### config.mk
export PLATFORM = ihp-sg13g2
export DESIGN_NAME = uart_tx_arbiter
export DESIGN_NICKNAME = d
export VERILOG_FILES = /design/src/rtl/uart_tx_arbiter.sv
export SDC_FILE = /design/constraint.sdc
export NUM_CORES = 1
export LEC_CHECK = 0
export BUFFER_PORTS_ARGS = -buffer_cell sg13g2_buf_2
export CORE_MARGIN = 24
export CORE_UTILIZATION = 47
export DETAILED_ROUTE_END_ITERATION = 8
export MAX_ROUTING_LAYER = Metal4
export PLACE_DENSITY = 0.83
export SLEW_MARGIN = 20
export SYNTH_ARGS = -nofsm -noshare
export SYNTH_HDL_FRONTEND = slang
export SYNTH_SLANG_ARGS = --single-unit
### constraint.sdc
create_clock -name clk -period 1.2 [get_ports clk]
set_input_delay 0.18 -clock clk [delete_from_list [all_inputs] [get_ports clk]]
set_output_delay 0.18 -clock clk [all_outputs]
set_load 0.02 [all_outputs]
### src/rtl/uart_tx_arbiter.sv
// Round-robin arbiter that multiplexes byte packets from NUM_REQ requesters onto one
// UART transmit byte stream, with enforced inter-packet gaps and a mid-packet stall timeout.
module uart_tx_arbiter #(
    parameter int NUM_REQ      = 4,
    parameter int GAP_CLKS     = 16,
    parameter int TIMEOUT_CLKS = 1000
) (
    input  logic                   clk,
    input  logic                   areset,
    input  logic [NUM_REQ-1:0]     req_val,
    input  logic [8*NUM_REQ-1:0]   req_data,
    input  logic [NUM_REQ-1:0]     req_last,
    output logic [NUM_REQ-1:0]     req_ready,
    output logic                   tx_val,
    output logic [7:0]             tx_data,
    input  logic                   tx_ready,
    output logic [NUM_REQ-1:0]     grant,
    output logic                   timeout_err,
    input  logic                   err_clr,
    output logic [1:0]             fsm_state
);

    // Handshake: a byte moves on any rising edge where valid && ready are both high;
    // a source holds valid/data/last stable until it sees ready, and ready never
    // depends on anything but the grant register and tx_ready.

    localparam int IW = $clog2(NUM_REQ);
    localparam int SW = $clog2(TIMEOUT_CLKS) + 1;
    localparam int GW = $clog2(GAP_CLKS) + 1;
    localparam logic [SW-1:0] STALL_LAST = SW'(TIMEOUT_CLKS - 1);
    localparam logic [GW-1:0] GAP_LAST   = GW'((GAP_CLKS > 0) ? GAP_CLKS - 1 : 0);

    typedef enum logic [1:0] {
        IDLE = 2'd0,
        SEND = 2'd1,
        GAP  = 2'd2
    } state_t;

    state_t          state;
    logic [IW-1:0]   ptr;
    logic [IW-1:0]   owner;
    logic [SW-1:0]   stall_cnt;
    logic [GW-1:0]   gap_cnt;

    logic            win_found;
    logic [IW-1:0]   win_idx;
    logic            sending;
    logic            owner_val;
    logic            owner_last;
    logic [7:0]      owner_data;
    logic            xfer;
    logic            pkt_done;
    logic            stall_hit;

    // Search starts one past the last owner so every requester gets a turn.
    always_comb begin
        int            c_int;
        logic [IW-1:0] c;
        win_found = 1'b0;
        win_idx   = ptr;
        c_int     = 0;
        c         = '0;
        for (int k = 1; k <= NUM_REQ; k++) begin
            c_int = (int'(ptr) + k) % NUM_REQ;
            c     = IW'(c_int);
            if (!win_found && req_val[c]) begin
                win_found = 1'b1;
                win_idx   = c;
            end
        end
    end

    assign sending    = (state == SEND);
    assign owner_val  = req_val[owner];
    assign owner_last = req_last[owner];
    assign owner_data = req_data[{owner, 3'b000} +: 8];

    assign tx_val     = sending && owner_val;
    assign tx_data    = sending ? owner_data : 8'h00;
    assign req_ready  = (sending && tx_ready) ? grant : '0;

    assign xfer       = tx_val && tx_ready;
    assign pkt_done   = xfer && owner_last;
    // Only an absent byte counts as a stall; backpressure from the UART never does.
    assign stall_hit  = sending && !owner_val && (stall_cnt == STALL_LAST);

    assign fsm_state  = state;

    always_ff @(posedge clk or posedge areset) begin
        if (areset) begin
            state       <= IDLE;
            grant       <= '0;
            owner       <= '0;
            ptr         <= IW'(NUM_REQ - 1);
            stall_cnt   <= '0;
            gap_cnt     <= '0;
            timeout_err <= 1'b0;
        end else begin
            if (stall_hit) begin
                timeout_err <= 1'b1;
            end else if (err_clr) begin
                timeout_err <= 1'b0;
            end

            case (state)
                IDLE: begin
                    if (win_found) begin
                        state     <= SEND;
                        grant     <= NUM_REQ'(1) << win_idx;
                        owner     <= win_idx;
                        stall_cnt <= '0;
                    end
                end
                SEND: begin
                    if (pkt_done || stall_hit) begin
                        ptr       <= owner;
                        grant     <= '0;
                        stall_cnt <= '0;
                        gap_cnt   <= '0;
                        if (GAP_CLKS > 0) begin
                            state <= GAP;
                        end else begin
                            state <= IDLE;
                        end
                    end else if (owner_val) begin
                        stall_cnt <= '0;
                    end else begin
                        stall_cnt <= stall_cnt + 1'b1;
                    end
                end
                GAP: begin
                    if (gap_cnt == GAP_LAST) begin
                        state   <= IDLE;
                        gap_cnt <= '0;
                    end else begin
                        gap_cnt <= gap_cnt + 1'b1;
                    end
                end
                default: begin
                    state <= IDLE;
                    grant <= '0;
                end
            endcase
        end
    end

endmodule

==> summary.md, run 1 <==
| Metric | Value |
|---|---|
| Synth top cells by count | `27 x dfrbpq_1, 22 x nand3_1, 20 x o21ai_1` |
| Headroom to the max-slew limit | `0.881` |
| Clock skew | `2.99 ps` |
| Critical Path Source Type | `flop` |
| Cells after Synth | `187` |
| Post-route minimum period | `1220 ps` |
| Share of layout cells above drive strength 1 | `0.303` |
| Setup ws final | `-20.8 ps` |
| Post-DR vias/cell | `5.93` |
| Die width | `130 um` |
| CTS Buf Count | `5` |
| CTS Hold Bufs | `0` |
| Post-Route WL | `7.60 mm` |
| Worst Hold Class | `in -> reg` |
| Tap cells | `0` |
| Final TNS setup | `-37.0 ps` |
| GRT overflow | `0` |
| First-pass GRT wire length | `11.5 mm` |
| Final period util | `1.02` |
| CTS clk-pin slew, worst paths | `50 ps` |
| YS warnings | `1` |
| Max Root-Sink Buffers | `2` |
| HPWL Detailed | `6.24 mm` |
| Largest net degree at the start of global routing | `9` |
| Critical Path RT | `1280 ps` |
| Fill cells | `307` |
| H-tree depth | `2` |
| Comb pwr share | `0.499` |
| Clock power share | `0.087` |
| Final core utilization | `0.681` |
| Critical Path AT | `1300 ps` |
| PD cells | `932 nW/um^2` |
| Final count of pins violating max slew | `0` |
| Tot Pwr | `3920 uW` |
| TritonCTS Sinks | `27` |
| RSZ-0062 raised after global routing | `yes` |
| IO Port Bufs | `63` |
| Worst Setup End Kind | `flop` |
| # diodes | `0` |
| Synth cell types | `28` |
| DRT antenna net count | `0` |
| Yosys top cell by area | `dfrbpq_1` |
| Area of the multi-input gates | `1740 um^2` |
| Top post-synthesis cells by area | `dfrbpq_1 42%, mux4_1 12%, nand3_1 6.4%` |
| Post-synthesis sequential area ratio | `0.421` |
| Post-synth net total | `231` |
| DR iter-0 viols | `100` |
| Final Wtd Congestion | `0.600` |
| Clock Latency Late Sink | `190 ps` |
| IO Pins | `64` |
| TritonCTS clock tree | `built` |
| FF/Latch Area | `1330 um^2` |
| Synth top area share | `0.421` |
| Worst Tran Pin Value | `299 ps` |
| Initial Utilization | `0.509` |
| Syn-to-layout area delta | `33.7%` |
| Switching share of power | `0.321` |
| Crit path kind | `reg -> reg` |
| Total core area | `6170 um^2` |
| Syn Area/Cell | `16.8 um^2` |
| Die Ht | `130 um` |
| Max Cap Violations | `0` |
| Status | `finished, violations left` |
| DR pass1 iterations | `4` |
| Crit-path max FO | `3` |
| Top FF cell, synth | `dfrbpq_1` |
| Achievable clock frequency | `819 MHz` |
| Leakage dissipation | `0.151 uW` |
| Global Route Usage Sum | `0.0818` |
| Worst vdd rail ir drop | `0.0101 V` |
| Switching pwr | `1260 uW` |
| Synthesized area | `3140 um^2` |
| Final net count | `339` |
| Initial antenna violation count | `0` |
| Most common cell in the synthesized netlist | `dfrbpq_1` |
| Total Die Area | `16800 um^2` |
| Row cnt | `20` |
| # DRC | `0` |
| Seq pwr share | `0.414` |
| Drt wl/cell | `25.8 um` |
| Final Hold Fails | `0` |
| Count of final setup violators | `3` |
| Root buf cell | `buf_4` |
| Number of synthesized register bits | `27` |
| Power Internal | `2660 uW` |
| Vias post-DR | `1742` |
| Max-fanout violation count | `0` |
| Failing checks | `setup timing` |
| Vias in the first global route | `1764` |
cell type report:
class                      count  share of cell area
clock buffer                   5              0.0173
timing repair buffer         108               0.245
sequential                    27               0.316
inverter                       5             0.00648
multi-input combinational    148               0.414
clock inverter                 1             0.00130
registers in the layout (all words and copies together), names as in the netlist:
| signal | cells |
|---|---|
| ptr | 2 |
| grant | 4 |
| stall_cnt | 11 |
| gap_cnt | 5 |
| fsm_state | 2 |
| timeout_err | 1 |
| owner | 2 |
through the flow:
step	setup slack (ps)	instances	cell area (um^2)	hold WS (ps)
2_1_floorplan	55.2	187	3140	257
3_3_place_gp	39.5	279	3960	274
3_5_place_dp	3.16	279	3960	280
4_1_cts	0.463	286	4100	173
5_1_grt	-79.1	294	4200	165
6_report	-20.8	294	4200	178
final timing paths:
kind                                   start            to  slack, ps  depth (start not counted)
worst min-delay path                 err_clr   timeout_err        180                          3
worst max register to register  stall_cnt[8]    gap_cnt[3]        -20                          6
worst min register to register    gap_cnt[4]    gap_cnt[4]        290                          2
worst max-delay path            stall_cnt[8]    gap_cnt[3]        -20                          6
max in group asynchronous             areset      grant[1]        540                          3
min in group asynchronous             areset  stall_cnt[6]        380                          2
critical path, cell delays in order (launching register included):
cell      delay [ps]
dfrbpq_1         210
nand4_1          170
nor4_2           240
a22oi_1          140
buf_2            130
mux2_1           120
a21o_1           100
repair_timing:
| action | 4_1_cts | 5_1_grt |
|---|---|---|
| pin swaps | 1 | 9 |
| cloned | 0 | 0 |
| setup endpoints to repair | 17 | 28 |
| setup buffers | 1 | 8 |
| endpoints found under the hold margin | 0 | 0 |
| gates resized for setup | 11 | 9 |
power by group through the flow:
| stage | clock network [uW] | registers, uW | logic [uW] |
|---|---|---|---|
| 2_1_floorplan | 0 | 1640 | 1170 |
| 3_3_place_gp | 0 | 1620 | 1730 |
| 3_5_place_dp | 0 | 1630 | 1770 |
| 4_1_cts | 348 | 1620 | 1860 |
| 5_1_grt | 375 | 1640 | 2110 |
| 6_report | 343 | 1620 | 1950 |
per-layer routing:
metal,routed length [um],GRT usage,vias to the layer above
Metal5,0,-,-
Metal4,320,0.00291,0
Metal3,2700,0.0793,51
Metal2,4580,0.164,763
Metal1,-,-,928
placed cells by master, fill, tap and decap left out, drive strengths merged:
master	n
dfrbpq	27
o21ai	20
a21oi	6
nand3b	3
nor2	11
nor4	4
and3	1
a21o	11
nand2b	8
or3	1
xor2	1
mux2	4
nand4	3
mux4	10
nor3	5
nor2b	4
nand2	13
and2	15
inv	6
a22oi	2
nand3	22
or2	4
buf	113
cells by family after synthesis:
family	share of synthesized area
AOI/OAI and AO/OA	0.126
and+or+nand+nor	0.274
buffers and inverters	0.0300
DFF	0.421
xor gates and xnor gates	0.00462
muxes	0.144
No activity file was read; power rests on OpenSTA's default activity.
==> run 2: changes to the inputs <==
--- a/config.mk
+++ b/config.mk
@@ -6,11 +6,11 @@
 export NUM_CORES = 1
 export LEC_CHECK = 0
 export BUFFER_PORTS_ARGS = -buffer_cell sg13g2_buf_2
-export CORE_MARGIN = 24
 export CORE_UTILIZATION = 47
 export DETAILED_ROUTE_END_ITERATION = 8
 export MAX_ROUTING_LAYER = Metal4
 export PLACE_DENSITY = 0.83
+export REMOVE_ABC_BUFFERS = 1
 export SLEW_MARGIN = 20
 export SYNTH_ARGS = -nofsm -noshare
 export SYNTH_HDL_FRONTEND = slang
==> run 2 against run 1 <==
Effect of this change:
- the run now ends clean
- maximum frequency rose by 2.0%
- cell area fell by 1.8%
- register-to-register slack improved by 20 ps
- via count rose by 2.0%
- core utilization fell by 4.0 points
- clock power fell by 1%
- clock skew rose by 0.66 ps
- largest cell class unchanged
==> summary.md, run 2 (synthesized netlist as in run 1, its figures left out) <==
| Metric | Value |
|---|---|
| TritonCTS Sinks | `27 (unchanged)` |
| Max-fanout violation count | `0 (unchanged)` |
| CP top delay family | `simple AND/OR/NAND/NOR gates (unchanged)` |
| Crit-path cells | `nand4_1 -> buf_2 -> nor4_2 -> a22oi_1 -> buf_1 -> mux2_1 -> a21o_1 (was nand4_1 -> nor4_2 -> a22oi_1 -> buf_2 -> mux2_1 -> a21o_1)` |
| Clock skew | `3.66 ps (was 2.99 ps)` |
| Syn-to-layout area delta | `31.4% (was 33.7%)` |
| Most common cell after layout, fill and taps aside | `buf_2 (unchanged)` |
| Achievable clock frequency | `835 MHz (was 819 MHz)` |
| Critical Path AT | `1280 ps (was 1300 ps)` |
| Largest register FFs | `11 (unchanged)` |
| CTS clk-pin slew, worst paths | `50 ps (about the same)` |
| Root buf cell | `buf_4 (unchanged)` |
| Leakage dissipation | `0.172 uW (was 0.151 uW)` |
| H-tree depth | `2 (unchanged)` |
| HPWL Detailed | `5.79 mm (was 6.24 mm)` |
| FF/Latch Area | `1330 um^2 (unchanged)` |
| Initial antenna violation count | `0 (unchanged)` |
| Drt wl/cell | `24.8 um (was 25.8 um)` |
| Post-Route WL | `7.24 mm (was 7.60 mm)` |
| Worst Hold Class | `in -> reg (unchanged)` |
| Critical Path Source Type | `flop (unchanged)` |
| Final period util | `0.998 (was 1.02)` |
| Status | `complete, no violations (was finished, violations left)` |
| Regs by FF count | `stall_cnt (11), gap_cnt (5), grant (4) (unchanged)` |
| Vias in the first global route | `1699 (was 1764)` |
| Die width | `117 um (was 130 um)` |
| First-pass GRT wire length | `11.1 mm (was 11.5 mm)` |
| Worst Setup End Kind | `flop (unchanged)` |
| Crit path kind | `reg -> reg (unchanged)` |
| Post-route minimum period | `1200 ps (was 1220 ps)` |
| Fill cells | `319 (was 307)` |
| Final TNS setup | `0 ps (was -37.0 ps)` |
| CP max-delay cell | `dfrbpq_1 (was nor4_2)` |
| Total core area | `6440 um^2 (was 6170 um^2)` |
| Final count of pins violating max slew | `0 (unchanged)` |
| Worst vdd rail ir drop | `0.00976 V (was 0.0101 V)` |
| RSZ-0062 raised after global routing | `yes (unchanged)` |
| Clock Latency Late Sink | `190 ps (about the same)` |
| DR pass1 iterations | `4 (unchanged)` |
| CTS Buf Count | `5 (unchanged)` |
| Biggest register | `stall_cnt (unchanged)` |
| Vias post-DR | `1777 (was 1742)` |
| Final Wtd Congestion | `0.602 (was 0.600)` |
| Initial Utilization | `0.488 (was 0.509)` |
| Die Ht | `117 um (was 130 um)` |
| Final net count | `337 (was 339)` |
| Share of layout cells above drive strength 1 | `0.295 (was 0.303)` |
| Crit-path max FO | `3 (unchanged)` |
| Area of the multi-input gates | `1740 um^2 (unchanged)` |
| # DRC | `0 (unchanged)` |
| Final std cells w/o fill | `292 (was 294)` |
| GRT overflow | `0 (unchanged)` |
| Global Route Usage Sum | `0.0992 (was 0.0818)` |
| Total Die Area | `13600 um^2 (was 16800 um^2)` |
| Worst Tran Pin Value | `334 ps (was 299 ps)` |
| Delay of the slowest critical-path stage | `190 ps (was 240 ps)` |
| Most frequent cells in the layout | `69 x buf_2, 34 x buf_1, 24 x dfrbpq_1 (was 67 x buf_2, 33 x buf_1, 24 x dfrbpq_1)` |
| Max Root-Sink Buffers | `2 (unchanged)` |
| IO Pins | `64 (unchanged)` |
| Placed Cells | `278 (was 279)` |
| Setup ws final | `2.96 ps (was -20.8 ps)` |
| IO Port Bufs | `63 (unchanged)` |
| TritonCTS clock tree | `built (unchanged)` |
| PD cells | `929 nW/um^2 (was 932 nW/um^2)` |
| Headroom to the max-slew limit | `0.867 (was 0.881)` |
| CTS Hold Bufs | `0 (unchanged)` |
| Worst slack, placed | `-33.6 ps (was 3.16 ps)` |
| Critical Path RT | `1280 ps (about the same)` |
| Largest net degree at the start of global routing | `9 (unchanged)` |
| Row cnt | `21 (was 20)` |
| Final Hold Fails | `0 (unchanged)` |
| Worst Path Buf+Inv | `2 (was 1)` |
| DRT antenna net count | `0 (unchanged)` |
| Max Cap Violations | `0 (unchanged)` |
| Count of final setup violators | `0 (was 3)` |
| DR iter-0 viols | `94 (was 100)` |
| Tap cells | `0 (unchanged)` |
| # diodes | `0 (unchanged)` |
| Post-DR vias/cell | `6.09 (was 5.93)` |
run 2: cell types whose count changed in the layout (fill, tap and decap cells not counted):
cell / change
buf_8: -3
buf_2: +2
buf_4: -2
buf_1: +1
run 2: final timing paths:
check | end | slack [ps] | depth (start not counted) | startpoint
max reg2reg | gap_cnt[2] | 3 | 7 | stall_cnt[7]
min in group asynchronous | gap_cnt[4] | 300 | 2 | areset
max | gap_cnt[2] | 3 | 7 | stall_cnt[7]
min reg2reg | gap_cnt[4] | 290 | 2 | gap_cnt[4]
max in group asynchronous | timeout_err | 610 | 3 | areset
min | timeout_err | 170 | 3 | err_clr
run 2: layout make-up:
cell class	count	share of cell area
inverters	5	0.00659
flip-flops and latches	27	0.322
clock buffers	5	0.0176
repair buffers	106	0.232
clock inverters	1	0.00132
multi-input cells	148	0.421
run 2: power by group:
group,internal (uW),switching (uW)
sequential,1490,135
combinational,956,911
clock,157,182
total,2610,1230
run 2: through the flow:
step	utilization	total power, uW	hold slack [ps]	area, um^2
2_1_floorplan	-	2760	257	3080
3_3_place_gp	0.607	3320	268	3910
3_5_place_dp	0.607	3360	272	3910
4_1_cts	0.629	3760	161	4050
5_1_grt	0.641	4040	157	4130
6_report	0.641	3830	168	4130
run 2: what timing repair did:
action                                  CTS  global route
cloned                                    0             0
endpoints found under the setup margin   20            32
pin swaps                                 3             6
setup buffers                             4             5
resized for setup                         9             9
run 2: routing by layer:
metal / global-route usage / up-vias / wire length, um / share of wire
Metal1: - / 926 / - / -
Metal4: 0 / 0 / 322 / 0.044
Metal5: - / - / 0 / 0
Metal3: 0.0959 / 52 / 2760 / 0.38
Metal2: 0.203 / 799 / 4160 / 0.57
run 2: worst reg2reg max path: stages, from the launching register on:
cell and delay [ps]:
dfrbpq_1 190, nand4_1 110, buf_2 100, nor4_2 190
a22oi_1 150, buf_1 100, mux2_1 120, a21o_1 130
==> run 3: changes to the inputs <==
--- a/config.mk
+++ b/config.mk
@@ -7,9 +7,12 @@
 export LEC_CHECK = 0
 export BUFFER_PORTS_ARGS = -buffer_cell sg13g2_buf_2
 export CORE_UTILIZATION = 47
+export CTS_BUF_LIST = sg13g2_buf_4 sg13g2_buf_8 sg13g2_buf_16
+export CTS_CLUSTER_DIAMETER = 40
 export DETAILED_ROUTE_END_ITERATION = 8
 export MAX_ROUTING_LAYER = Metal4
 export PLACE_DENSITY = 0.83
+export RECOVER_POWER = 100
 export REMOVE_ABC_BUFFERS = 1
 export SLEW_MARGIN = 20
 export SYNTH_ARGS = -nofsm -noshare
==> run 3 against run 2 <==
Effect of this change:
- flip-flop and latch count did not move
- largest cell class unchanged
- global-route usage did not move
- wire length down 0.22%
- worst setup slack lost 2.9 ps
- register-to-register slack hardly changed
- first-iteration DRC count is 4.3% higher
- sequential power about the same
==> summary.md, run 3 (synthesized netlist as in run 1, its figures left out) <==
| Metric | Value |
|---|---|
| Initial Utilization | `0.488 (unchanged)` |
| Hold Path Stages | `3 (unchanged)` |
| Final Hold Fails | `0 (unchanged)` |
| Crit-path max FO | `3 (unchanged)` |
| Switching pwr | `1230 uW (about the same)` |
| IO Port Bufs | `63 (unchanged)` |
| Root buf cell | `buf_4 (unchanged)` |
| Worst Tran Pin Value | `340 ps (was 334 ps)` |
| Power Internal | `2600 uW (was 2610 uW)` |
| Total Die Area | `13600 um^2 (unchanged)` |
| TritonCTS Sinks | `27 (unchanged)` |
| Largest register FFs | `11 (unchanged)` |
| Tap cells | `0 (unchanged)` |
| Crit-path cells | `nand4_1 -> buf_2 -> nor4_2 -> a22oi_1 -> buf_1 -> mux2_1 -> a21o_1 (unchanged)` |
| Die Ht | `117 um (unchanged)` |
| Seq pwr share | `0.426 (was 0.425)` |
| Clock skew | `3.68 ps (was 3.66 ps)` |
| Fill cells | `324 (was 319)` |
| Critical Path RT | `1280 ps (about the same)` |
| Total core area | `6440 um^2 (unchanged)` |
| # diodes | `0 (unchanged)` |
| PD cells | `929 nW/um^2 (about the same)` |
| Row cnt | `21 (unchanged)` |
| Leakage dissipation | `0.172 uW (about the same)` |
| TritonCTS clock tree | `built (unchanged)` |
| Global Route Usage Sum | `0.0992 (unchanged)` |
| CP max-delay cell | `dfrbpq_1 (unchanged)` |
| Achievable clock frequency | `833 MHz (was 835 MHz)` |
| Worst slack, placed | `-33.6 ps (unchanged)` |
| Post-Route WL | `7.23 mm (was 7.24 mm)` |
| Biggest register | `stall_cnt (unchanged)` |
| Clock Latency Late Sink | `190 ps (about the same)` |
| Critical Path Source Type | `flop (unchanged)` |
| H-tree depth | `2 (unchanged)` |
| Headroom to the max-slew limit | `0.864 (was 0.867)` |
| Post-route minimum period | `1200 ps (about the same)` |
| Share of layout cells above drive strength 1 | `0.274 (was 0.295)` |
| Most common cell after layout, fill and taps aside | `buf_2 (unchanged)` |
| CTS clk-pin slew, worst paths | `50 ps (about the same)` |
| Final count of pins violating max slew | `0 (unchanged)` |
| Final net count | `337 (unchanged)` |
| Switching share of power | `0.321 (was 0.320)` |
| First-pass GRT wire length | `11.1 mm (unchanged)` |
| Placed cell areas | `3910 um^2 (unchanged)` |
| Worst vdd rail ir drop | `0.00976 V (about the same)` |
| Drt wl/cell | `24.8 um (about the same)` |
| CTS Buf Count | `5 (unchanged)` |
| Comb pwr share | `0.485 (was 0.487)` |
| Worst Setup End Kind | `flop (unchanged)` |
| HPWL Detailed | `5.79 mm (unchanged)` |
| Status | `complete, no violations (unchanged)` |
| Setup ws final | `0.0253 ps (was 2.96 ps)` |
| Max-fanout violation count | `0 (unchanged)` |
| Finished Cell Area | `4120 um^2 (was 4130 um^2)` |
| RSZ-0062 raised after global routing | `yes (unchanged)` |
| Die width | `117 um (unchanged)` |
| Final TNS setup | `0 ps (unchanged)` |
| Max Root-Sink Buffers | `2 (unchanged)` |
| Delay of the slowest critical-path stage | `190 ps (about the same)` |
| Regs by FF count | `stall_cnt (11), gap_cnt (5), grant (4) (unchanged)` |
| Final period util | `1.00 (was 0.998)` |
| # DRC | `0 (unchanged)` |
| Initial antenna violation count | `0 (unchanged)` |
| Largest net degree at the start of global routing | `9 (unchanged)` |
| Final Wtd Congestion | `0.602 (unchanged)` |
| Tot Pwr | `3820 uW (was 3830 uW)` |
| IO Pins | `64 (unchanged)` |
| Vias post-DR | `1768 (was 1777)` |
| Post-DR vias/cell | `6.05 (was 6.09)` |
| Max Cap Violations | `0 (unchanged)` |
| Worst Hold Class | `in -> reg (unchanged)` |
| DR pass1 iterations | `4 (unchanged)` |
| DRT antenna net count | `0 (unchanged)` |
| DR iter-0 viols | `98 (was 94)` |
| Clock power share | `0.089 (was 0.088)` |
| Final core utilization | `0.639 (was 0.641)` |
| R2r worst-path depth | `7 (unchanged)` |
| Critical Path AT | `1280 ps (about the same)` |
| Vias in the first global route | `1699 (unchanged)` |
| GRT overflow | `0 (unchanged)` |
| Syn-to-layout area delta | `31.0% (was 31.4%)` |
| Crit path kind | `reg -> reg (unchanged)` |
| Most frequent cells in the layout | `63 x buf_2, 40 x buf_1, 24 x dfrbpq_1 (was 69 x buf_2, 34 x buf_1, 24 x dfrbpq_1)` |
| Count of final setup violators | `0 (unchanged)` |
==> run 3: power by group through the flow <==
stage          clock network [uW]  registers [uW]  logic, uW
6_report                      339            1630       1860
3_3_place_gp                    0            1630       1690
5_1_grt                       389            1660       1990
4_1_cts                       353            1620       1780
3_5_place_dp                    0            1630       1720
2_1_floorplan                   0            1710       1050
==> run 3: routing by layer <==
layer | wire, um | vias up | GRT usage
Metal5 | 0 | - | -
Metal3 | 2740 | 54 | 0.0959
Metal4 | 323 | 0 | 0
Metal2 | 4160 | 790 | 0.203
Metal1 | - | 924 | -
==> run 3: through the flow <==
step,hold WS (ps),std cells
6_report,168,292
5_1_grt,157,292
4_1_cts,161,287
3_5_place_dp,272,278
3_3_place_gp,268,278
2_1_floorplan,257,180
==> run 3: timing repair <==
| item | in CTS | in global routing |
|---|---|---|
| setup buffers | 4 | 5 |
| cloned | 0 | 0 |
| endpoints found under the setup margin | 20 | 32 |
| hold buffers | 0 | 0 |
| gates resized for setup | 9 | 9 |
| pin swaps | 3 | 6 |
==> run 3: worst paths after layout <==
kind                               from          end  slack, ps
max                        stall_cnt[7]   gap_cnt[2]       0.03
max reg2reg                stall_cnt[7]   gap_cnt[2]       0.03
min in group asynchronous        areset   gap_cnt[4]        300
max in group asynchronous        areset  timeout_err        610
min reg2reg                  gap_cnt[4]   gap_cnt[4]        290
min                             err_clr  timeout_err        170
==> run 3: cell type report <==
type,instances,area (um^2),share of cell area
clock buffers,5,72.6,0.0176
clock inverters,1,5.44,0.00132
inverters,5,27.2,0.00661
multi-input cells,148,1740,0.422
flip-flops and latches,27,1330,0.323
repair buffers,106,945,0.230
==> run 3: worst max-delay path, delay by kind of cell, from the launching register on <==
family / cells / cell delay (ps)
AO/OA/AOI/OAI: 2 / 280
buffers and inverters: 2 / 200
flip-flops: 1 / 190
multiplexers: 1 / 120
AND/OR/NAND/NOR: 2 / 300
